Note: the PDK is modified. The flow below ran on IHP SG13G2 with a modified .lib file, in which the cells' delays, pin capacitances and power were randomly rescaled. The results are therefore not those of the original IHP SG13G2. The other PDK files (.lef, .gds, wire RC) are unchanged.

File: config.mk
export PLATFORM = ihp-sg13g2
export DESIGN_NAME = window_sum_accumulator
export DESIGN_NICKNAME = d
export VERILOG_FILES = /design/src/rtl/window_sum_accumulator.sv
export SDC_FILE = /design/constraint.sdc
export NUM_CORES = 1
export LEC_CHECK = 0
export BUFFER_PORTS_ARGS = -buffer_cell sg13g2_buf_4
export CORE_ASPECT_RATIO = 1.75
export CORE_MARGIN = 20
export CORE_UTILIZATION = 55
export DETAILED_ROUTE_END_ITERATION = 7
export LIB_FILES = /design/modified/sg13g2_stdcell_typ_1p20V_25C.lib
export PLACE_DENSITY = 0.75
export SYNTH_ARGS = -nofsm -noshare
export SYNTH_HDL_FRONTEND = slang
export SYNTH_SLANG_ARGS = --single-unit
File: constraint.sdc
create_clock -name clk -period 7.23 [get_ports clk]
set_input_delay 1.446 -clock clk [delete_from_list [all_inputs] [get_ports clk]]
set_output_delay 1.446 -clock clk [all_outputs]
set_load 0.005 [all_outputs]
File: src/rtl/window_sum_accumulator.sv
`default_nettype none
// ============================================================================
//  Module      : window_sum_accumulator
//  Description : Sliding-window running sum over the last TAPS signed samples
//                of a streaming pixel row. The window restarts at each start
//                of line, and the block advances only when en is high, so the
//                whole pipeline stalls together. The output feeds a divide
//                stage with DIVISOR = TAPS to form the window average.
//  Ports       : clk       - single clock, rising-edge active
//                rst_n     - asynchronous active-low reset
//                en        - sample strobe / pipeline advance
//                sol       - start of line, qualified by en
//                in        - signed IN_WIDTH-bit sample
//                out       - signed OUT_WIDTH-bit registered window sum
//                out_valid - high when out covers a full TAPS-sample window
//  Revision    : 1.0 - initial release
// ============================================================================
module window_sum_accumulator #(
    parameter int IN_WIDTH  = 9,
    parameter int TAPS      = 8,
    parameter int OUT_WIDTH = IN_WIDTH + $clog2(TAPS)
) (
    input  logic                 clk,
    input  logic                 rst_n,
    input  logic                 en,
    input  logic                 sol,
    input  logic [IN_WIDTH-1:0]  in,
    output logic [OUT_WIDTH-1:0] out,
    output logic                 out_valid
);

    // ------------------------------------------------------------------
    // Elaboration-time parameter checks
    // ------------------------------------------------------------------
    if (OUT_WIDTH < IN_WIDTH + $clog2(TAPS)) begin : g_bad_out_width
        $error("window_sum_accumulator: OUT_WIDTH too small for IN_WIDTH and TAPS");
    end

    if ((TAPS < 2) || ((TAPS & (TAPS - 1)) != 0)) begin : g_bad_taps
        $error("window_sum_accumulator: TAPS must be a power of two and >= 2");
    end

    // Fill counter must be able to hold the value TAPS itself.
    localparam int                 c_cnt_width = $clog2(TAPS + 1);
    localparam logic [c_cnt_width-1:0] c_cnt_full = c_cnt_width'(TAPS);
    localparam logic [c_cnt_width-1:0] c_cnt_one  = c_cnt_width'(1);

    // ------------------------------------------------------------------
    // State
    // ------------------------------------------------------------------
    // Delay line: index 0 holds the newest sample, TAPS-1 the oldest.
    // Samples are stored at input width and sign-extended when used.
    logic signed [IN_WIDTH-1:0]  r_taps [TAPS];
    logic signed [OUT_WIDTH-1:0] r_acc;
    logic [c_cnt_width-1:0]      r_cnt;
    logic [OUT_WIDTH-1:0]        r_out;
    logic                        r_out_valid;

    // ------------------------------------------------------------------
    // Next-state arithmetic
    // ------------------------------------------------------------------
    logic signed [OUT_WIDTH-1:0] w_in_ext;
    logic signed [OUT_WIDTH-1:0] w_oldest_ext;
    logic signed [OUT_WIDTH-1:0] w_acc_next;
    logic [c_cnt_width-1:0]      w_cnt_next;

    assign w_in_ext     = {{(OUT_WIDTH - IN_WIDTH){in[IN_WIDTH-1]}}, in};
    assign w_oldest_ext = {{(OUT_WIDTH - IN_WIDTH){r_taps[TAPS-1][IN_WIDTH-1]}},
                           r_taps[TAPS-1]};

    // Reset leaves the delay line, accumulator and count at zero, so the
    // first en cycle after reset computes exactly what a line restart would
    // even when sol is low: no separate "first sample" flag is needed.
    always_comb begin
        w_acc_next = r_acc + w_in_ext - w_oldest_ext;
        w_cnt_next = (r_cnt == c_cnt_full) ? r_cnt : r_cnt + c_cnt_one;
        if (sol) begin
            w_acc_next = w_in_ext;
            w_cnt_next = c_cnt_one;
        end
    end

    // ------------------------------------------------------------------
    // Newest tap, accumulator, fill count and output register
    // ------------------------------------------------------------------
    always_ff @(posedge clk or negedge rst_n) begin
        if (!rst_n) begin
            r_taps[0]   <= '0;
            r_acc       <= '0;
            r_cnt       <= '0;
            r_out       <= '0;
            r_out_valid <= 1'b0;
        end else if (en) begin
            r_taps[0]   <= in;
            r_acc       <= w_acc_next;
            r_cnt       <= w_cnt_next;
            r_out       <= w_acc_next;
            r_out_valid <= (w_cnt_next == c_cnt_full);
        end
    end

    // ------------------------------------------------------------------
    // Remaining taps: shift on a normal step, flush to zero on line
    // restart so that the previous row never contributes to the new one.
    // ------------------------------------------------------------------
    for (genvar i = 1; i < TAPS; i++) begin : g_delay
        always_ff @(posedge clk or negedge rst_n) begin
            if (!rst_n) begin
                r_taps[i] <= '0;
            end else if (en) begin
                r_taps[i] <= sol ? '0 : r_taps[i-1];
            end
        end
    end

    assign out       = r_out;
    assign out_valid = r_out_valid;

endmodule
`default_nettype wire

File: ihp-sg13g2_excerpts/config.mk
# Excerpt of ihp-sg13g2/config.mk
# A value set with ?= is a default, which the design's own settings replace.
export DONT_USE_CELLS += \
sg13g2_lgcp_1 \
sg13g2_sighold \
sg13g2_slgcp_1 \
sg13g2_dfrbp_2
export CORE_MARGIN ?= 17.5
export PLACE_DENSITY ?= 0.65
export MIN_ROUTING_LAYER    ?= Metal2
export MAX_ROUTING_LAYER    ?= Metal5
File: ihp-sg13g2_excerpts/tech.lef
# Excerpt of ihp-sg13g2/lef/sg13g2_tech.lef
LAYER Metal1
  TYPE ROUTING ;
  DIRECTION HORIZONTAL ;
  PITCH 0.42 ;
  WIDTH 0.16 ;
END Metal1
LAYER Metal2
  TYPE ROUTING ;
  DIRECTION VERTICAL ;
  PITCH 0.48 ;
  WIDTH 0.20 ;
END Metal2
LAYER Metal3
  TYPE ROUTING ;
  DIRECTION HORIZONTAL ;
  PITCH 0.42 ;
  WIDTH 0.20 ;
END Metal3
LAYER Metal4
  TYPE ROUTING ;
  DIRECTION VERTICAL ;
  PITCH 0.48 ;
  WIDTH 0.20 ;
END Metal4
LAYER Metal5
  TYPE ROUTING ;
  DIRECTION HORIZONTAL ;
  PITCH 0.42 ;
  WIDTH 0.20 ;
END Metal5
# Excerpt of ihp-sg13g2/lef/sg13g2_stdcell.lef
SITE CoreSite
  CLASS CORE ;
  SIZE 0.48 BY 3.78 ;
END CoreSite
File: ihp-sg13g2_excerpts/setRC.tcl
# Excerpt of ihp-sg13g2/setRC.tcl
# kohm/um and pF/um, for estimates until the routed wires are extracted.
set_layer_rc -layer Metal2 -resistance 2.53519E-03 -capacitance 1.69121E-04
set_layer_rc -layer Metal3 -resistance 1.54329E-03 -capacitance 1.82832E-04
set_layer_rc -layer Metal4 -resistance 6.31424E-04 -capacitance 1.66454E-04
set_layer_rc -layer Metal5 -resistance 6.84051E-04 -capacitance 8.57431E-05
set_wire_rc -signal -resistance 2.07259E-03 -capacitance 1.73072E-04
set_wire_rc -clock -resistance 2.48603E-03 -capacitance 1.44812E-04
File: ihp-sg13g2_excerpts/modified/cells.lib
/* Modified .lib (not the original IHP SG13G2 values) */
/* Excerpt of the modified library that the flow read. Cells: for some kinds of gate, the type with
   the most total area after synthesis (run 1). It also covers part of the worst setup path after
   synthesis (run 1). Delay tables are given for some arcs of that path, cut to the rows and columns
   near its slews and loads. Where several tables fit an arc's edges, the slowest sets its delay;
   tables that set no delay on this path are left out. Further tables are examples, with their first
   few index points only. Everything else is left out. */
/* /design/modified/sg13g2_stdcell_typ_1p20V_25C.lib (modified) */
library (sg13g2_stdcell_typ_1p20V_25C) {
  delay_model : table_lookup;
  capacitive_load_unit (1,pf);
  leakage_power_unit : "1pW";
  time_unit : "1ns";
  voltage_unit : "1V";
  input_threshold_pct_fall : 50;
  input_threshold_pct_rise : 50;
  nom_voltage : 1.2;
  output_threshold_pct_fall : 50;
  output_threshold_pct_rise : 50;
  slew_lower_threshold_pct_fall : 20;
  slew_lower_threshold_pct_rise : 20;
  slew_upper_threshold_pct_fall : 80;
  slew_upper_threshold_pct_rise : 80;
  power_lut_template (POWER_7x7ds1) {
    variable_1 : input_transition_time;
    variable_2 : total_output_net_capacitance;
  }
  lu_table_template (TIMING_DELAY_7x7ds1) {
    variable_1 : input_net_transition;
    variable_2 : total_output_net_capacitance;
  }
  power_lut_template (passive_POWER_7x1ds1) {
    variable_1 : input_transition_time;
  }
  cell (sg13g2_a21o_1) {
    area : 12.7008;
    cell_leakage_power : 156.713;
    pin (X) {
      direction : "output";
      function : "((A1*A2)+B1)";
      internal_power () {
        related_pin : "B1";
        rise_power (POWER_7x7ds1) {
          index_1 ("0.0186, 0.0966, 0.174");
          index_2 ("0.001, 0.0234, 0.039");
          values ( \
            "0.00607979, 0.0064846, 0.00648599", \
            "0.00573345, 0.00607701, 0.00620745", \
            "0.00574034, 0.00596914, 0.00598423" \
          );
        }
      }
    }
    pin (A1) {
      direction : "input";
      capacitance : 0.00266323;
      rise_capacitance : 0.00265578;
      fall_capacitance : 0.00267069;
    }
    pin (A2) {
      direction : "input";
      capacitance : 0.00275119;
      rise_capacitance : 0.00279436;
      fall_capacitance : 0.00270801;
    }
    pin (B1) {
      direction : "input";
      capacitance : 0.002579;
      rise_capacitance : 0.00264204;
      fall_capacitance : 0.00251596;
    }
  }
  cell (sg13g2_a221oi_1) {
    area : 14.5152;
    pin (Y) {
      direction : "output";
      function : "!((A1*A2)+(B1*B2)+C1)";
      timing () {
        related_pin : "A2";
        timing_sense : negative_unate;
        timing_type : combinational;
        when : "(A1 * B1 * !B2 * !C1)";
        cell_rise (TIMING_DELAY_7x7ds1) {
          index_1 ("0.0186, 0.0966");
          index_2 ("0.001, 0.0234");
          values ( \
            "0.12218, 0.327827", \
            "0.153355, 0.360297" \
          );
        }
      }
    }
    pin (A1) {
      direction : "input";
      capacitance : 0.00290722;
      rise_capacitance : 0.00288242;
      fall_capacitance : 0.00293201;
    }
    pin (A2) {
      direction : "input";
      capacitance : 0.00294242;
      rise_capacitance : 0.00298974;
      fall_capacitance : 0.00289511;
    }
    pin (B1) {
      direction : "input";
      capacitance : 0.00286604;
      rise_capacitance : 0.00285789;
      fall_capacitance : 0.00287419;
    }
    pin (B2) {
      direction : "input";
      capacitance : 0.00296018;
      rise_capacitance : 0.00302354;
      fall_capacitance : 0.00289682;
    }
    pin (C1) {
      direction : "input";
      capacitance : 0.00279878;
      rise_capacitance : 0.0028747;
      fall_capacitance : 0.00272286;
    }
  }
  cell (sg13g2_and3_1) {
    area : 12.7008;
    cell_leakage_power : 228.793;
    pin (X) {
      direction : "output";
      function : "(A*B*C)";
      internal_power () {
        related_pin : "C";
        rise_power (POWER_7x7ds1) {
          index_1 ("0.0186, 0.0966, 0.174");
          index_2 ("0.001, 0.0234, 0.039");
          values ( \
            "0.0129297, 0.0133921, 0.0134125", \
            "0.0126499, 0.0131149, 0.0131295", \
            "0.0126008, 0.0129417, 0.0130205" \
          );
        }
      }
    }
    pin (A) {
      direction : "input";
      capacitance : 0.00228215;
      rise_capacitance : 0.00227574;
      fall_capacitance : 0.00228855;
    }
    pin (B) {
      direction : "input";
      capacitance : 0.00226297;
      rise_capacitance : 0.00230088;
      fall_capacitance : 0.00222506;
    }
    pin (C) {
      direction : "input";
      capacitance : 0.00227023;
      rise_capacitance : 0.00231895;
      fall_capacitance : 0.00222151;
    }
  }
  cell (sg13g2_and4_1) {
    area : 14.5152;
    pin (X) {
      direction : "output";
      function : "(A*B*C*D)";
      timing () {
        related_pin : "D";
        timing_sense : positive_unate;
        timing_type : combinational;
        cell_rise (TIMING_DELAY_7x7ds1) {
          index_1 ("0.174, 0.3294, 0.6408");
          index_2 ("0.001, 0.0234, 0.039");
          values ( \
            "0.197554, 0.286043, 0.333702", \
            "0.230692, 0.322028, 0.370523", \
            "0.28019, 0.376612, 0.426339" \
          );
        }
      }
    }
    pin (A) {
      direction : "input";
      capacitance : 0.00213279;
      rise_capacitance : 0.00212076;
      fall_capacitance : 0.00214483;
    }
    pin (B) {
      direction : "input";
      capacitance : 0.00224621;
      rise_capacitance : 0.00227723;
      fall_capacitance : 0.00221518;
    }
    pin (C) {
      direction : "input";
      capacitance : 0.00224207;
      rise_capacitance : 0.00228147;
      fall_capacitance : 0.00220267;
    }
    pin (D) {
      direction : "input";
      capacitance : 0.00224924;
      rise_capacitance : 0.00229713;
      fall_capacitance : 0.00220133;
    }
  }
  cell (sg13g2_buf_1) {
    area : 7.2576;
    cell_leakage_power : 134.587;
    pin (X) {
      direction : "output";
      function : "A";
    }
    pin (A) {
      direction : "input";
      capacitance : 0.00201442;
      rise_capacitance : 0.00204053;
      fall_capacitance : 0.0019883;
    }
  }
  cell (sg13g2_buf_8) {
    area : 23.5872;
    pin (X) {
      direction : "output";
      function : "A";
      timing () {
        related_pin : "A";
        timing_sense : positive_unate;
        timing_type : combinational;
        cell_rise (TIMING_DELAY_7x7ds1) {
          index_1 ("0.0186, 0.0966");
          index_2 ("0.001, 0.1872, 0.312");
          values ( \
            "0.084923, 0.195641, 0.262319", \
            "0.142391, 0.254896, 0.321348" \
          );
        }
      }
    }
    pin (A) {
      direction : "input";
      capacitance : 0.00762354;
      rise_capacitance : 0.00775088;
      fall_capacitance : 0.00749622;
    }
  }
  cell (sg13g2_dfrbpq_1) {
    area : 48.9888;
    cell_leakage_power : 678.986;
    pin (Q) {
      direction : "output";
      function : "IQ";
      timing () {
        related_pin : "CLK";
        timing_sense : non_unate;
        timing_type : rising_edge;
        cell_rise (TIMING_DELAY_7x7ds1) {
          index_1 ("0.0186, 0.0966, 0.174");
          index_2 ("0.001, 0.0234");
          values ( \
            "0.243847, 0.345627", \
            "0.302457, 0.405135", \
            "0.342501, 0.44499" \
          );
        }
      }
    }
    pin (CLK) {
      direction : "input";
      capacitance : 0.00210496;
      rise_capacitance : 0.00225671;
      fall_capacitance : 0.00192791;
      internal_power () {
        rise_power (passive_POWER_7x1ds1) {
          index_1 ("0.0186, 0.0966");
          values ( \
            "0.01889, 0.0182295" \
          );
        }
      }
    }
    pin (D) {
      direction : "input";
      capacitance : 0.00107891;
      rise_capacitance : 0.00107124;
      fall_capacitance : 0.00108659;
    }
    pin (RESET_B) {
      direction : "input";
      capacitance : 0.00386586;
      rise_capacitance : 0.00387341;
      fall_capacitance : 0.00385957;
    }
    ff (IQ,IQN) {
      clear : "RESET_B'";
      clocked_on : "CLK";
      next_state : "D";
    }
  }
  cell (sg13g2_inv_1) {
    area : 5.4432;
    cell_leakage_power : 117.816;
    pin (Y) {
      direction : "output";
      function : "!(A)";
      timing () {
        related_pin : "A";
        timing_sense : negative_unate;
        timing_type : combinational;
        cell_rise (TIMING_DELAY_7x7ds1) {
          index_1 ("0.0186, 0.0966, 0.174");
          index_2 ("0.001, 0.0234, 0.039");
          values ( \
            "0.0220042, 0.0908397, 0.137107", \
            "0.0426217, 0.136296, 0.184406", \
            "0.0529215, 0.172302, 0.226024" \
          );
        }
      }
    }
    pin (A) {
      direction : "input";
      capacitance : 0.00215059;
      rise_capacitance : 0.0021894;
      fall_capacitance : 0.00211178;
    }
  }
  cell (sg13g2_mux2_1) {
    area : 18.144;
    cell_leakage_power : 450.8;
    pin (X) {
      direction : "output";
      function : "(!S*A0)+(S*A1)";
      timing () {
        related_pin : "A0";
        timing_sense : positive_unate;
        timing_type : combinational;
        cell_rise (TIMING_DELAY_7x7ds1) {
          index_1 ("0.0186, 0.0966");
          index_2 ("0.001, 0.0234, 0.039");
          values ( \
            "0.107312, 0.203237, 0.263532", \
            "0.155551, 0.251927, 0.312353" \
          );
        }
      }
    }
    pin (A0) {
      direction : "input";
      capacitance : 0.00239127;
      rise_capacitance : 0.00242779;
      fall_capacitance : 0.00235475;
    }
    pin (A1) {
      direction : "input";
      capacitance : 0.00248076;
      rise_capacitance : 0.00251713;
      fall_capacitance : 0.0024444;
    }
    pin (S) {
      direction : "input";
      capacitance : 0.00434327;
      rise_capacitance : 0.00438307;
      fall_capacitance : 0.00430347;
    }
  }
  cell (sg13g2_nand2_1) {
    area : 7.2576;
    cell_leakage_power : 104.807;
    pin (Y) {
      direction : "output";
      function : "!(A*B)";
    }
    pin (A) {
      direction : "input";
      capacitance : 0.00204901;
      rise_capacitance : 0.00207862;
      fall_capacitance : 0.0020194;
    }
    pin (B) {
      direction : "input";
      capacitance : 0.00211447;
      rise_capacitance : 0.00219818;
      fall_capacitance : 0.00203074;
    }
  }
  cell (sg13g2_nand3_1) {
    area : 9.072;
    pin (Y) {
      direction : "output";
      function : "!(A*B*C)";
      timing () {
        related_pin : "B";
        timing_sense : negative_unate;
        timing_type : combinational;
        cell_rise (TIMING_DELAY_7x7ds1) {
          index_1 ("0.0186, 0.0966");
          index_2 ("0.001, 0.0234");
          values ( \
            "0.0259927, 0.0819239", \
            "0.0502014, 0.120052" \
          );
        }
      }
    }
    pin (A) {
      direction : "input";
      capacitance : 0.00204464;
      rise_capacitance : 0.00207018;
      fall_capacitance : 0.0020191;
    }
    pin (B) {
      direction : "input";
      capacitance : 0.00213674;
      rise_capacitance : 0.00221159;
      fall_capacitance : 0.00206189;
    }
    pin (C) {
      direction : "input";
      capacitance : 0.00211521;
      rise_capacitance : 0.00220118;
      fall_capacitance : 0.00202924;
    }
  }
  cell (sg13g2_nor2_1) {
    area : 7.2576;
    cell_leakage_power : 145.116;
    pin (Y) {
      direction : "output";
      function : "!(A+B)";
    }
    pin (A) {
      direction : "input";
      capacitance : 0.00301027;
      rise_capacitance : 0.00298206;
      fall_capacitance : 0.00303849;
    }
    pin (B) {
      direction : "input";
      capacitance : 0.00288987;
      rise_capacitance : 0.00296284;
      fall_capacitance : 0.00281689;
    }
  }
  cell (sg13g2_nor4_2) {
    area : 21.7728;
    pin (Y) {
      direction : "output";
      function : "!(A+B+C+D)";
      timing () {
        related_pin : "C";
        timing_sense : negative_unate;
        timing_type : combinational;
        cell_fall (TIMING_DELAY_7x7ds1) {
          index_1 ("0.0186, 0.0966");
          index_2 ("0.001, 0.0468");
          values ( \
            "0.0382919, 0.111666", \
            "0.0783943, 0.177122" \
          );
        }
      }
    }
    pin (A) {
      direction : "input";
      capacitance : 0.00570129;
      rise_capacitance : 0.00563543;
      fall_capacitance : 0.00576715;
    }
    pin (B) {
      direction : "input";
      capacitance : 0.00565999;
      rise_capacitance : 0.00564281;
      fall_capacitance : 0.00567715;
    }
    pin (C) {
      direction : "input";
      capacitance : 0.00561534;
      rise_capacitance : 0.00564315;
      fall_capacitance : 0.00558753;
    }
    pin (D) {
      direction : "input";
      capacitance : 0.00547863;
      rise_capacitance : 0.00566149;
      fall_capacitance : 0.00529577;
    }
  }
  cell (sg13g2_o21ai_1) {
    area : 9.072;
    cell_leakage_power : 119.042;
    pin (Y) {
      direction : "output";
      function : "!((A1+A2)*B1)";
      timing () {
        related_pin : "B1";
        timing_sense : negative_unate;
        timing_type : combinational;
        when : "(!A1 * A2)";
        cell_fall (TIMING_DELAY_7x7ds1) {
          index_1 ("0.0966, 0.174");
          index_2 ("0.001, 0.0234");
          values ( \
            "0.0754385, 0.24241", \
            "0.0916641, 0.292027" \
          );
        }
      }
    }
    pin (A1) {
      direction : "input";
      capacitance : 0.00310183;
      rise_capacitance : 0.00318705;
      fall_capacitance : 0.00301661;
    }
    pin (A2) {
      direction : "input";
      capacitance : 0.00307335;
      rise_capacitance : 0.00324534;
      fall_capacitance : 0.00290137;
    }
    pin (B1) {
      direction : "input";
      capacitance : 0.00295286;
      rise_capacitance : 0.00303565;
      fall_capacitance : 0.00287007;
    }
  }
  cell (sg13g2_or2_1) {
    area : 9.072;
    cell_leakage_power : 204.513;
    pin (X) {
      direction : "output";
      function : "(A+B)";
    }
    pin (A) {
      direction : "input";
      capacitance : 0.00227125;
      rise_capacitance : 0.00226256;
      fall_capacitance : 0.00227993;
    }
    pin (B) {
      direction : "input";
      capacitance : 0.00211335;
      rise_capacitance : 0.00216104;
      fall_capacitance : 0.00206565;
    }
  }
  cell (sg13g2_or4_1) {
    area : 14.5152;
    pin (X) {
      direction : "output";
      function : "(A+B+C+D)";
      timing () {
        related_pin : "C";
        timing_sense : positive_unate;
        timing_type : combinational;
        cell_fall (TIMING_DELAY_7x7ds1) {
          index_1 ("0.0186, 0.0966");
          index_2 ("0.001, 0.0234");
          values ( \
            "0.229408, 0.34897", \
            "0.264774, 0.385217" \
          );
        }
      }
    }
    pin (A) {
      direction : "input";
      capacitance : 0.00238082;
      rise_capacitance : 0.00239294;
      fall_capacitance : 0.00236871;
    }
    pin (B) {
      direction : "input";
      capacitance : 0.00229738;
      rise_capacitance : 0.00232967;
      fall_capacitance : 0.0022651;
    }
    pin (C) {
      direction : "input";
      capacitance : 0.00226724;
      rise_capacitance : 0.00231414;
      fall_capacitance : 0.00222035;
    }
    pin (D) {
      direction : "input";
      capacitance : 0.00219171;
      rise_capacitance : 0.00228764;
      fall_capacitance : 0.00209577;
    }
  }
  cell (sg13g2_xnor2_1) {
    area : 14.5152;
    cell_leakage_power : 237.616;
    pin (Y) {
      direction : "output";
      function : "!(A^B)";
    }
    pin (A) {
      direction : "input";
      capacitance : 0.00477852;
      rise_capacitance : 0.00480673;
      fall_capacitance : 0.00475031;
    }
    pin (B) {
      direction : "input";
      capacitance : 0.00432506;
      rise_capacitance : 0.00434317;
      fall_capacitance : 0.00430696;
    }
  }
  cell (sg13g2_xor2_1) {
    area : 14.5152;
    pin (X) {
      direction : "output";
      function : "(A^B)";
      timing () {
        related_pin : "A";
        timing_sense : positive_unate;
        timing_type : combinational;
        when : "!B";
        cell_rise (TIMING_DELAY_7x7ds1) {
          index_1 ("0.0186, 0.0966");
          index_2 ("0.001, 0.0234");
          values ( \
            "0.0725538, 0.207696", \
            "0.109789, 0.244247" \
          );
        }
      }
    }
    pin (A) {
      direction : "input";
      capacitance : 0.00488348;
      rise_capacitance : 0.0049416;
      fall_capacitance : 0.00482535;
    }
    pin (B) {
      direction : "input";
      capacitance : 0.00436527;
      rise_capacitance : 0.00443425;
      fall_capacitance : 0.00429628;
    }
  }
}
Results with the modified .lib:
# Cells and area after synthesis (run 1), for the excerpt's cell types
# synth_cell_usage
cell_type	count	area_um2
dfrbpq_1	89	4360.0
a21o_1	62	787.4
and3_1	59	749.3
xnor2_1	23	333.8
o21ai_1	35	317.5
buf_1	41	297.6
nor2_1	36	261.3
mux2_1	13	235.9
nand2_1	28	203.2
nor4_2	7	152.4
a221oi_1	10	145.2
nand3_1	13	117.9
inv_1	20	108.9
xor2_1	6	87.1
or2_1	6	54.4
buf_8	2	47.2
or4_1	2	29.0
and4_1	1	14.5
types not in the excerpt (15)	98	1024.9
total	551	9327.6

# Slew, load and delay along the worst setup path after synthesis (run 1)
# OpenSTA, ideal clock, no wires.
# synth_path_start
kind	input-to-reg
input_arrival_ns	1.4460
# synth_path_arcs
cell_type	arc	edge_in_out	input_slew_ns	fanout	load_pF	cell_delay_ns	t_out_ns
buf_8	A to X	rise to rise	0.0000	7	0.0209	0.0830	1.5290
xor2_1	A to X	rise to rise	0.0351	4	0.0141	0.1592	1.6882
nor2b_1	B_N to Y	rise to rise	0.1451	2	0.0060	0.2059	1.8941
nor2_1	A to Y	rise to fall	0.1089	1	0.0029	0.0836	1.9778
a221oi_1	A2 to Y	fall to rise	0.0603	1	0.0030	0.1576	2.1354
o21ai_1	B1 to Y	rise to fall	0.1139	4	0.0160	0.1963	2.3317
a21oi_2	B1 to Y	fall to rise	0.1733	6	0.0260	0.1763	2.5080
nor4_2	A to Y	rise to fall	0.1552	2	0.0079	0.1247	2.6326
nor4_2	B to Y	fall to rise	0.0823	6	0.0199	0.3346	2.9673
and4_1	D to X	rise to rise	0.3199	2	0.0086	0.2597	3.2270
nor4_2	C to Y	rise to fall	0.0666	2	0.0052	0.0712	3.2982
or4_1	C to X	fall to fall	0.0778	1	0.0021	0.2620	3.5602
nand3_1	B to Y	fall to rise	0.0541	1	0.0011	0.0372	3.5974
# synth_path_end
arrival_time_ns	3.5974
t_required_ns	7.0448
slack_ns	3.4474

Results with the modified .lib:
==> flow_summary_export.csv, run 1 <==
group,metric,value,unit
final_layout,antenna_cells,0,
clock_network,cts_resized,0,
detailed_routing,viasPerCell,6.82,
timing,fin_ws,3.08,ns
timing,fin_skew,0.00468,ns
die,start_util,0.573,
critical_path,worstPathRequired,7.50,ns
logic_synthesis,ys.flop_type,"dfrbpq_1",
final_layout,final_cells,607,
die,nWellTaps,0,
global_routing,grt_max_degree,17,
die,die_area,29400,µm²
logic_synthesis,syn_area_per_cell,16.9,µm²
logic_synthesis,syn_nets,564,
power_and_ir_drop,power_leakage,0.773,µW
global_routing,grt_pass1_vias,4092,
placed_design,place_inst,583,
timing,max_slew_margin,0.737,
timing,timing.final.crit_share,0.574,
global_routing,antenna_found_initial,0,
power_and_ir_drop,power_density,198,nW/µm²
timing,report.final.slew_viol_count,0,
timing,timing_worst_slew_pin_value,0.659,ns
placed_design,hpwlAfterDp,11400,µm
detailed_routing,drt_pass1_iterations,5,
logic_synthesis,ys_ff_latch,89,
power_and_ir_drop,netSwitchingPower,307,µW
timing,hold_ws,0.430,ns
power_and_ir_drop,p_int,1750,µW
placed_design,place_ws,2.69,ns
clock_network,clock_latency,0.45,ns
detailed_routing,wl_metal4,640,µm
global_routing,grt_pass1_wl,25200,µm
die,num_rows,44,
power_and_ir_drop,peakVddDrop,1.20,mV
final_layout,layout_common_cells,"dfrbpq_1, a21o_1, buf_1, and3_1, nor2_1",
clock_network,clk_pin_slew,0.05,ns
detailed_routing,wl,15300,µm
clock_network,cts_setup_buffers,0,
critical_path,crit_top_cell,"nor4_2",
power_and_ir_drop,p_seq_frac,0.617,
timing,min_period,4.15,ns
clock_network,root_buffer,"buf_8",
critical_path,worstPathArrival,4.42,ns
clock_network,cts_tree,"built",
die,design.core.area,16300,µm²
detailed_routing,num_vias,4141,
placed_design,port_buffers,25,
timing,fmax,241,MHz
logic_synthesis,netlist_area,9330,µm²
logic_synthesis,ys_seq_area_frac,0.467,
timing,setup_tns,0,ns
timing,setup-violations-final,0,
clock_network,htree_levels,4,
final_layout,fin_nets,615,
detailed_routing,drt-metal2-wl,8800,µm
clock_network,cts_buffer_depth,2,
clock_network,cts_made_buffers,17,
die,die_h,212,µm
power_and_ir_drop,power.share.combinational,0.146,
run_status,status,"finished with violations",
die,die_x,138,µm
placed_design,gp_congestion,0.476,
final_layout,layout_commonest_cell,"dfrbpq_1",
die,io_pins,26,
critical_path,critPathMaxStageDelay,0.39,ns
critical_path,critPathMaxFanout,8,
critical_path,crit_buf_inv,2,
global_routing,gr-total-overflow,0,
power_and_ir_drop,clockPowerShare,0.237,
final_layout,final_util,0.638,
timing,rsz0062_at_grt,"no",
detailed_routing,drc,0,
critical_path,cpLargestDelayFamily,"simple AND/OR/NAND/NOR gates",
logic_synthesis,ys_types,33,
final_layout,fillCellCount,814,
logic_synthesis,synth_cells,551,
clock_network,cts.sinks,89,
min_path,holdCritPathClass,"reg2reg",
timing,fanout_violations,1,
detailed_routing,dr_wl_metal3,5880,µm
clock_network,hold_buffers,0,
detailed_routing,final_antenna_net_count,0,
critical_path,crit_path_end_kind,"flip-flop",
global_routing,grt_use_total,0.0743,
critical_path,crit_type,"in2reg",
final_layout,synthToLayoutAreaGrowth,11.4,%
critical_path,path_cells,"buf_4 > buf_1 > o21ai_1 > nor2_1 > nor4_2 > a221oi_1 > o21ai_1 > a21oi_2 > nor4_2 > or4_2 > a221oi_1 > nor4_2 > or4_1 > nand3_1",
power_and_ir_drop,netSwitchingFraction,0.149,
critical_path,start_kind,"input port",
critical_path,cpMaxStageDelayCell,"o21ai_1",
detailed_routing,dr.first_iter.drc_count,322,
timing,hold_viol,0,
run_status,violations,"max-fanout violations",
logic_synthesis,yosysWarnings,1,
final_layout,drive_gt1_frac,0.0857,
job,cap_violations,0,
detailed_routing,drt-wirelength-per-cell,25.3,µm
==> Yosys cell counts (2+ instances only) <==
cell type   n  area, µm²
buf_8       2       47.2
buf_16      2       90.7
xnor2_1    23        334
nand4_1     3       32.7
nor2_1     36        261
a221oi_1   10        145
nand2_1    28        203
a21o_1     62        787
dfrbpq_1   89       4360
nor2b_1    10       90.7
buf_4       2       29.0
mux2_1     13        236
nand3_1    13        118
and3_1     59        749
nand2b_1    8       72.6
a21oi_1    31        281
inv_1      20        109
buf_1      41        298
or2_1       6       54.4
o21ai_1    35        318
or4_1       2       29.0
nor3_1     20        181
and2_1      2       18.1
xor2_1      6       87.1
a22oi_1     5       54.2
nor4_2      7        152
buf_2       7       63.5
nand3b_1    4       50.8
==> final cells by class <==
class,count,area [µm²],share of cell area
sequential,89,4360,0.420
inverter,20,109,0.0105
clock buffer,17,749,0.0721
timing repair buffer,86,806,0.0775
clock inverter,7,38.1,0.00367
multi-input combinational,388,4330,0.417
==> cell families after synthesis <==
| kind of cell | Yosys count | synth area share |
|---|---|---|
| XOR/XNOR | 29 | 0.0451 |
| flip-flops | 89 | 0.467 |
| buffers and inverters | 74 | 0.0683 |
| AND/OR/NAND/NOR | 202 | 0.222 |
| multiplexers | 13 | 0.0253 |
| AO/OA/AOI/OAI | 144 | 0.172 |
==> path summary, 6_finish.rpt <==
| path | from | endpoint | slack [ns] | depth (start not counted) |
|---|---|---|---|---|
| worst min register to register | r_taps[15] | r_taps[15] | 0.43 | 2 |
| worst min-delay path | r_taps[15] | r_taps[15] | 0.43 | 2 |
| min in group asynchronous | rst_n | r_taps[35] | 1.31 | 1 |
| max in group asynchronous | rst_n | r_taps[48] | 4.06 | 6 |
| worst max register to register | out[0] | out[10] | 3.84 | 13 |
| worst max-delay path | in[0] | out[10] | 3.08 | 14 |
==> metal layers <==
metal	track usage	part of all wire	up-vias
Metal3	0.0963	0.38	120
Metal2	0.215	0.57	1910
Metal1	-	-	2105
Metal5	0	0.00059	-
Metal4	0.00206	0.042	6
==> registers in the layout (all words and copies together) (netlist names) <==
register and count:
out_valid 1, r_cnt 4, r_taps 72, out 12
==> worst min-delay path, stage by stage (launching register included) <==
cell and delay (ns):
dfrbpq_1 0.28, nand2_1 0.03, o21ai_1 0.06
==> metrics by stage <==
stage | power (µW) | cell area, µm²
floorplan | 1510 | 9330
global placement | 1570 | 9610
detailed placement | 1590 | 9610
CTS | 2070 | 10400
global route | 2120 | 10400
finish | 2060 | 10400
==> power by group through the flow <==
stage / sequential, µW / clock, µW / combinational, µW
global route: 1280 / 514 / 330
floorplan: 1270 / 0 / 233
detailed placement: 1290 / 0 / 298
CTS: 1270 / 495 / 301
finish: 1270 / 487 / 301
global placement: 1290 / 0 / 288
Power figures use the tool's default switching activity.
==> run 2: changes to the inputs <==
- ABC_AREA: default -> 1
- CORE_UTILIZATION: 55 -> 54
- PLACE_DENSITY: 0.75 -> 0.78
- clock period: 7.23 -> 3.65 ns (I/O delays scaled with it)
Results with the modified .lib:
==> flow_summary_export.csv, run 2 <==
group,metric,value,unit
global_routing,antenna_found_initial,0,
detailed_routing,drt_pass1_iterations,4,
critical_path,crit_top_cell,"buf_1",
power_and_ir_drop,netSwitchingFraction,0.133,
die,die_x,132,µm
timing,timing.final.crit_share,0.521,
min_path,min-delay-start,"r_taps[71]",
clock_network,cts_tree,"built",
logic_synthesis,synth-xor-area-share,0.0456,
die,io_pins,26,
detailed_routing,final_antenna_net_count,0,
critical_path,path_cells,"buf_4 > buf_1 > nand2_1 > buf_1 > buf_1 > o21ai_1",
critical_path,r2r_end,"out[10]",
timing,setup_tns,0,ns
logic_synthesis,synth_cells,524,
final_layout,synthToLayoutAreaGrowth,15.8,%
final_layout,drive_gt1_frac,0.149,
run_status,status,"finished with violations",
clock_network,cts_setup_buffers,0,
timing,fmax,526,MHz
critical_path,worstPathRequired,3.86,ns
timing,fanout_violations,1,
die,start_util,0.563,
detailed_routing,drt-wirelength-per-cell,21.9,µm
final_layout,largest_reg_flops,72,
critical_path,ff2ff_path_depth,21,
final_layout,layout_common_cells,"nand2_1, o21ai_1, dfrbpq_1, inv_1, buf_1",
clock_network,cts_resized,0,
power_and_ir_drop,power_leakage,0.636,µW
final_layout,largest_register,"r_taps",
critical_path,reg2reg_from,"r_taps[2]",
critical_path,rrSetupSlack,1.96,ns
clock_network,cts_made_buffers,17,
logic_synthesis,ys_seq_area_frac,0.548,
critical_path,crit_type,"in2reg",
power_and_ir_drop,clockPowerShare,0.248,
logic_synthesis,yosys.cell_count.top_type,"nand2_1",
timing,timing_worst_slew_pin_value,0.324,ns
critical_path,cpMaxStageDelayCell,"buf_1",
timing,report.final.slew_viol_count,0,
job,cap_violations,0,
clock_network,cts_buffer_depth,2,
timing,min_period,1.90,ns
detailed_routing,num_vias,3452,
die,design.core.area,14100,µm²
power_and_ir_drop,peakVddDrop,3.69,mV
final_layout,layout_commonest_cell,"nand2_1",
min_path,whs_path_depth,2,
clock_network,root_buffer,"buf_8",
placed_design,gp_congestion,0.480,
die,die_h,201,µm
power_and_ir_drop,p_seq_frac,0.635,
critical_path,critPathMaxStageDelay,0.29,ns
logic_synthesis,yosysWarnings,1,
clock_network,cts.sinks,89,
logic_synthesis,netlist_area,7950,µm²
run_status,violations,"max-fanout violations",
timing,rsz0062_at_grt,"no",
critical_path,crit_buf_inv,4,
placed_design,port_buffers,25,
final_layout,fin_area,9210,µm²
critical_path,cpLargestDelayFamily,"buffers and inverters",
logic_synthesis,synth_top_cells_by_area,"dfrbpq_1, nand2_1, o21ai_1, inv_1, nand2_2",
clock_network,clk_pin_slew,0.04,ns
timing,fin_skew,0.00369,ns
global_routing,gr-total-overflow,0,
detailed_routing,wl,13000,µm
placed_design,place_area,8420,µm²
global_routing,grt_max_degree,17,
logic_synthesis,syn_nets,537,
logic_synthesis,synthMuxAreaShare,0,
logic_synthesis,synth_commonest_cells,"nand2_1, o21ai_1, dfrbpq_1",
global_routing,grt_use_total,0.0721,
detailed_routing,dr.first_iter.drc_count,157,
critical_path,critPathMaxFanout,8,
clock_network,hold_buffers,0,
critical_path,worstPathArrival,2.11,ns
power_and_ir_drop,power_density,419,nW/µm²
logic_synthesis,ys_ff_latch,89,
logic_synthesis,syn_area_per_cell,15.2,µm²
logic_synthesis,synth_compound_area_frac,0.120,
die,die_area,26400,µm²
logic_synthesis,yosysTopAreaCell,"dfrbpq_1",
detailed_routing,drc,0,
logic_synthesis,synth_top_area_frac,0.548,
power_and_ir_drop,power.share.combinational,0.117,
timing,max_slew_margin,0.871,
timing,hold_viol,0,
critical_path,crit_path_end_kind,"flip-flop",
final_layout,fin_nets,600,
min_path,holdCritPathClass,"reg2reg",
logic_synthesis,yosys.area_share.simple,0.198,
min_path,whs_endpoint,"r_taps[71]",
power_and_ir_drop,netSwitchingPower,513,µW
timing,setup-violations-final,0,
power_and_ir_drop,p_int,3340,µW
logic_synthesis,ys_types,22,
detailed_routing,viasPerCell,5.83,
logic_synthesis,ys.flop_type,"dfrbpq_1",
critical_path,start_kind,"input port",
die,num_rows,41,
logic_synthesis,synth_comb_area_leader,"simple AND/OR/NAND/NOR gates",
final_layout,fillCellCount,722,
clock_network,clock_latency,0.45,ns
global_routing,grt_pass1_wl,21500,µm
final_layout,antenna_cells,0,
global_routing,grt_pass1_vias,3476,
placed_design,hpwlAfterDp,9820,µm
die,nWellTaps,0,
clock_network,htree_levels,4,
==> run 2: cell type report <==
type / count / area, µm² / share of cell area
clock inverters: 7 / 38.1 / 0.00414
repair buffers: 64 / 646 / 0.0701
inverters: 92 / 528 / 0.0573
flip-flops and latches: 89 / 4360 / 0.473
clock buffers: 17 / 749 / 0.0813
multi-input cells: 323 / 2890 / 0.314
==> run 2: power by group through the flow <==
stage                     Combinational (µW)  Sequential [µW]  Clock [µW]
after floorplan                          310             2470           0
after detailed placement                 451             2480           0
after global routing                     508             2460        1000
after CTS                                457             2450         967
final                                    452             2450         955
after global placement                   435             2480           0
==> run 2: routing by layer <==
layer   wire length [µm]  vias up  track usage
Metal1                 -     1816            -
Metal4               346        0            0
Metal5                 0        -            0
Metal2              7690     1574        0.207
Metal3              4920       62       0.0964
==> run 2: worst register-to-register path, stage delays in order (launching register included) <==
cell and delay, ns:
dfrbpq_1 0.29, xnor2_1 0.12, nand2_2 0.05, inv_2 0.03, a21oi_1 0.14, xnor2_1 0.17
nand2_2 0.08, nand2_2 0.05, nand2_2 0.04, nand2_2 0.04, nand2_2 0.05, nand2_2 0.04
nand2_2 0.04, nand2_2 0.03, nand3_1 0.09, nand2_2 0.05, nand2_2 0.04, nand2_2 0.02
nand3_1 0.06, nand2_1 0.04, nand2_2 0.04, inv_2 0.03
==> run 2: stage by stage <==
| stage | setup WS [ns] | power, µW | instances | hold slack [ns] | util |
|---|---|---|---|---|---|
| after floorplan | 1.82 | 2780 | 524 | 0.377 | - |
| after global placement | 1.35 | 2920 | 568 | 0.395 | 0.596 |
| after detailed placement | 1.29 | 2930 | 568 | 0.401 | 0.596 |
| after CTS | 1.75 | 3880 | 592 | 0.422 | 0.652 |
| after global routing | 1.63 | 3970 | 592 | 0.440 | 0.652 |
| final | 1.75 | 3860 | 592 | 0.414 | 0.652 |
==> run 2: cells by family after synthesis <==
family,after synthesis
and+or+nand+nor,193
buffers and inverters,112
AOI/OAI and AO/OA,105
DFF,89
xor gates and xnor gates,25
==> run 2: worst max path at each step <==
| stage | from | to | slack (ns) | depth (start not counted) |
|---|---|---|---|---|
| 2_1_floorplan | in[2] | out[7] | 1.82 | 15 |
| 3_3_place_gp | en | out[1] | 1.35 | 8 |
| 6_report | en | r_taps[20] | 1.75 | 6 |
| 4_1_cts | en | r_taps[20] | 1.75 | 6 |
| 5_1_grt | en | r_taps[20] | 1.63 | 6 |
| 3_5_place_dp | en | r_taps[20] | 1.29 | 6 |
==> run 3: changes to the inputs <==
- CORE_UTILIZATION: 54 -> 55
- PLACE_DENSITY: 0.78 -> 0.76
- clock period: 3.65 -> 2 ns (I/O delays scaled with it)
Results with the modified .lib:
==> flow_summary_export.csv, run 3 (synthesis gave the netlist of run 2 again) <==
group,metric,value,unit
timing,fmax,620,MHz
clock_network,cts_resized,0,
clock_network,clk_pin_slew,0.05,ns
timing,timing_worst_slew_pin_value,0.308,ns
job,cap_violations,0,
detailed_routing,dr.first_iter.drc_count,256,
timing,timing.final.crit_share,0.807,
placed_design,hpwlAfterDp,10100,µm
final_layout,synthToLayoutAreaGrowth,17.7,%
global_routing,gr-total-overflow,0,
final_layout,layout_common_cells,"nand2_1, o21ai_1, dfrbpq_1, inv_1, buf_1",
power_and_ir_drop,power_density,755,nW/µm²
die,design.core.area,14100,µm²
critical_path,critPathMaxFanout,2,
timing,report.final.slew_viol_count,0,
detailed_routing,viasPerCell,5.75,
global_routing,grt_use_total,0.0724,
clock_network,cts_tree,"built",
detailed_routing,wl,13000,µm
clock_network,htree_levels,4,
clock_network,cts_made_buffers,17,
die,die_area,26100,µm²
run_status,status,"finished with violations",
critical_path,worstPathRequired,2.28,ns
die,die_h,199,µm
timing,setup-violations-final,0,
power_and_ir_drop,peakVddDrop,5.38,mV
power_and_ir_drop,p_seq_frac,0.633,
critical_path,worstPathArrival,1.89,ns
placed_design,gp_congestion,0.472,
critical_path,ff2ff_path_depth,19,
detailed_routing,drt_pass1_iterations,4,
die,start_util,0.566,
clock_network,root_buffer,"buf_8",
power_and_ir_drop,clockPowerShare,0.247,
die,io_pins,26,
detailed_routing,num_vias,3462,
global_routing,grt_max_degree,17,
timing,fin_skew,0.00366,ns
clock_network,cts.sinks,89,
critical_path,start_kind,"flip-flop",
final_layout,largest_register,"r_taps",
timing,hold_viol,0,
global_routing,grt_pass1_vias,3454,
clock_network,clock_latency,0.45,ns
final_layout,largest_reg_flops,72,
critical_path,crit_path_end_kind,"flip-flop",
placed_design,port_buffers,25,
detailed_routing,final_antenna_net_count,0,
timing,fanout_violations,1,
timing,min_period,1.61,ns
power_and_ir_drop,power_leakage,0.621,µW
run_status,violations,"max-fanout violations",
power_and_ir_drop,netSwitchingPower,947,µW
critical_path,crit_type,"reg2reg",
power_and_ir_drop,p_int,6120,µW
clock_network,cts_setup_buffers,0,
final_layout,drive_gt1_frac,0.161,
detailed_routing,drc,0,
final_layout,layout_commonest_cell,"nand2_1",
global_routing,grt_pass1_wl,21300,µm
power_and_ir_drop,power.share.combinational,0.120,
clock_network,hold_buffers,0,
min_path,holdCritPathClass,"in2reg",
timing,max_slew_margin,0.877,
global_routing,antenna_found_initial,0,
die,num_rows,41,
die,die_x,131,µm
final_layout,fin_nets,610,
final_layout,antenna_cells,0,
die,nWellTaps,0,
detailed_routing,drt-wirelength-per-cell,21.6,µm
placed_design,place_inst,578,
power_and_ir_drop,netSwitchingFraction,0.134,
timing,rsz0062_at_grt,"no",
min_path,whs_path_depth,3,
final_layout,fillCellCount,690,
final_layout,final_cells,602,
clock_network,cts_buffer_depth,2,
timing,setup_tns,0,ns
==> run 3: changes by cell type in the layout (fill, tap and decap cells not counted) <==
cell and change:
buf_2 +5, buf_1 +1, buf_8 +4
==> run 3: power by group through the flow <==
stage	Clock, µW	Sequential (µW)	Combinational [µW]
after floorplan	0	4520	565
after global placement	0	4520	818
after detailed placement	0	4530	848
after CTS	1770	4470	856
after global routing	1840	4480	942
final	1740	4470	847
==> run 3: final cells by class <==
type                       instances  area [µm²]  area share
sequential                        89        4360       0.466
clock inverter                     7        38.1     0.00407
timing repair buffer              74         793      0.0847
inverter                          92         528      0.0564
clock buffer                      17         749      0.0801
multi-input combinational        323        2890       0.309
==> run 3: worst max-delay path, stage by stage, from the launching register on <==
cell and delay [ns]:
dfrbpq_1 0.30, xnor2_1 0.12, nand2_1 0.04, inv_1 0.03, a21oi_1 0.11, nor2_1 0.11
inv_1 0.07, nand2_1 0.08, nand2b_2 0.10, inv_1 0.04, nand3_1 0.12, nand2_1 0.05
nand2_2 0.04, nand2_2 0.03, nand2_2 0.03, nand2_2 0.02, nand3_1 0.05, nand2_1 0.04
nand2_2 0.04, inv_2 0.03
==> run 3: worst paths after layout <==
check | slack (ns) | to | start
max reg2reg | 0.39 | out[11] | r_taps[6]
min in group asynchronous | 0.27 | r_taps[19] | rst_n
min reg2reg | 0.42 | r_taps[71] | r_taps[71]
max | 0.39 | out[11] | r_taps[6]
max in group asynchronous | 1.15 | r_taps[69] | rst_n
min | 0.19 | r_taps[63] | in[0]
==> run 3: routing by layer <==
layer | wire [µm] | vias to the layer above | GRT usage
Metal2 | 7460 | 1532 | 0.212
Metal3 | 4830 | 82 | 0.0939
Metal4 | 694 | 0 | 0
Metal1 | - | 1848 | -
Metal5 | 0 | - | 0
==> run 3: stage by stage <==
stage               hold WS, ns  area (µm²)  utilization  total power, µW  setup slack, ns
global route              0.176        9360        0.666             7260            0.166
CTS                       0.170        9360        0.666             7100            0.334
global placement          0.397        8570        0.610             5340            0.187
detailed placement        0.404        8570        0.610             5380            0.132
floorplan                 0.377        7950            -             5080            0.504
finish                    0.189        9360        0.666             7060            0.386
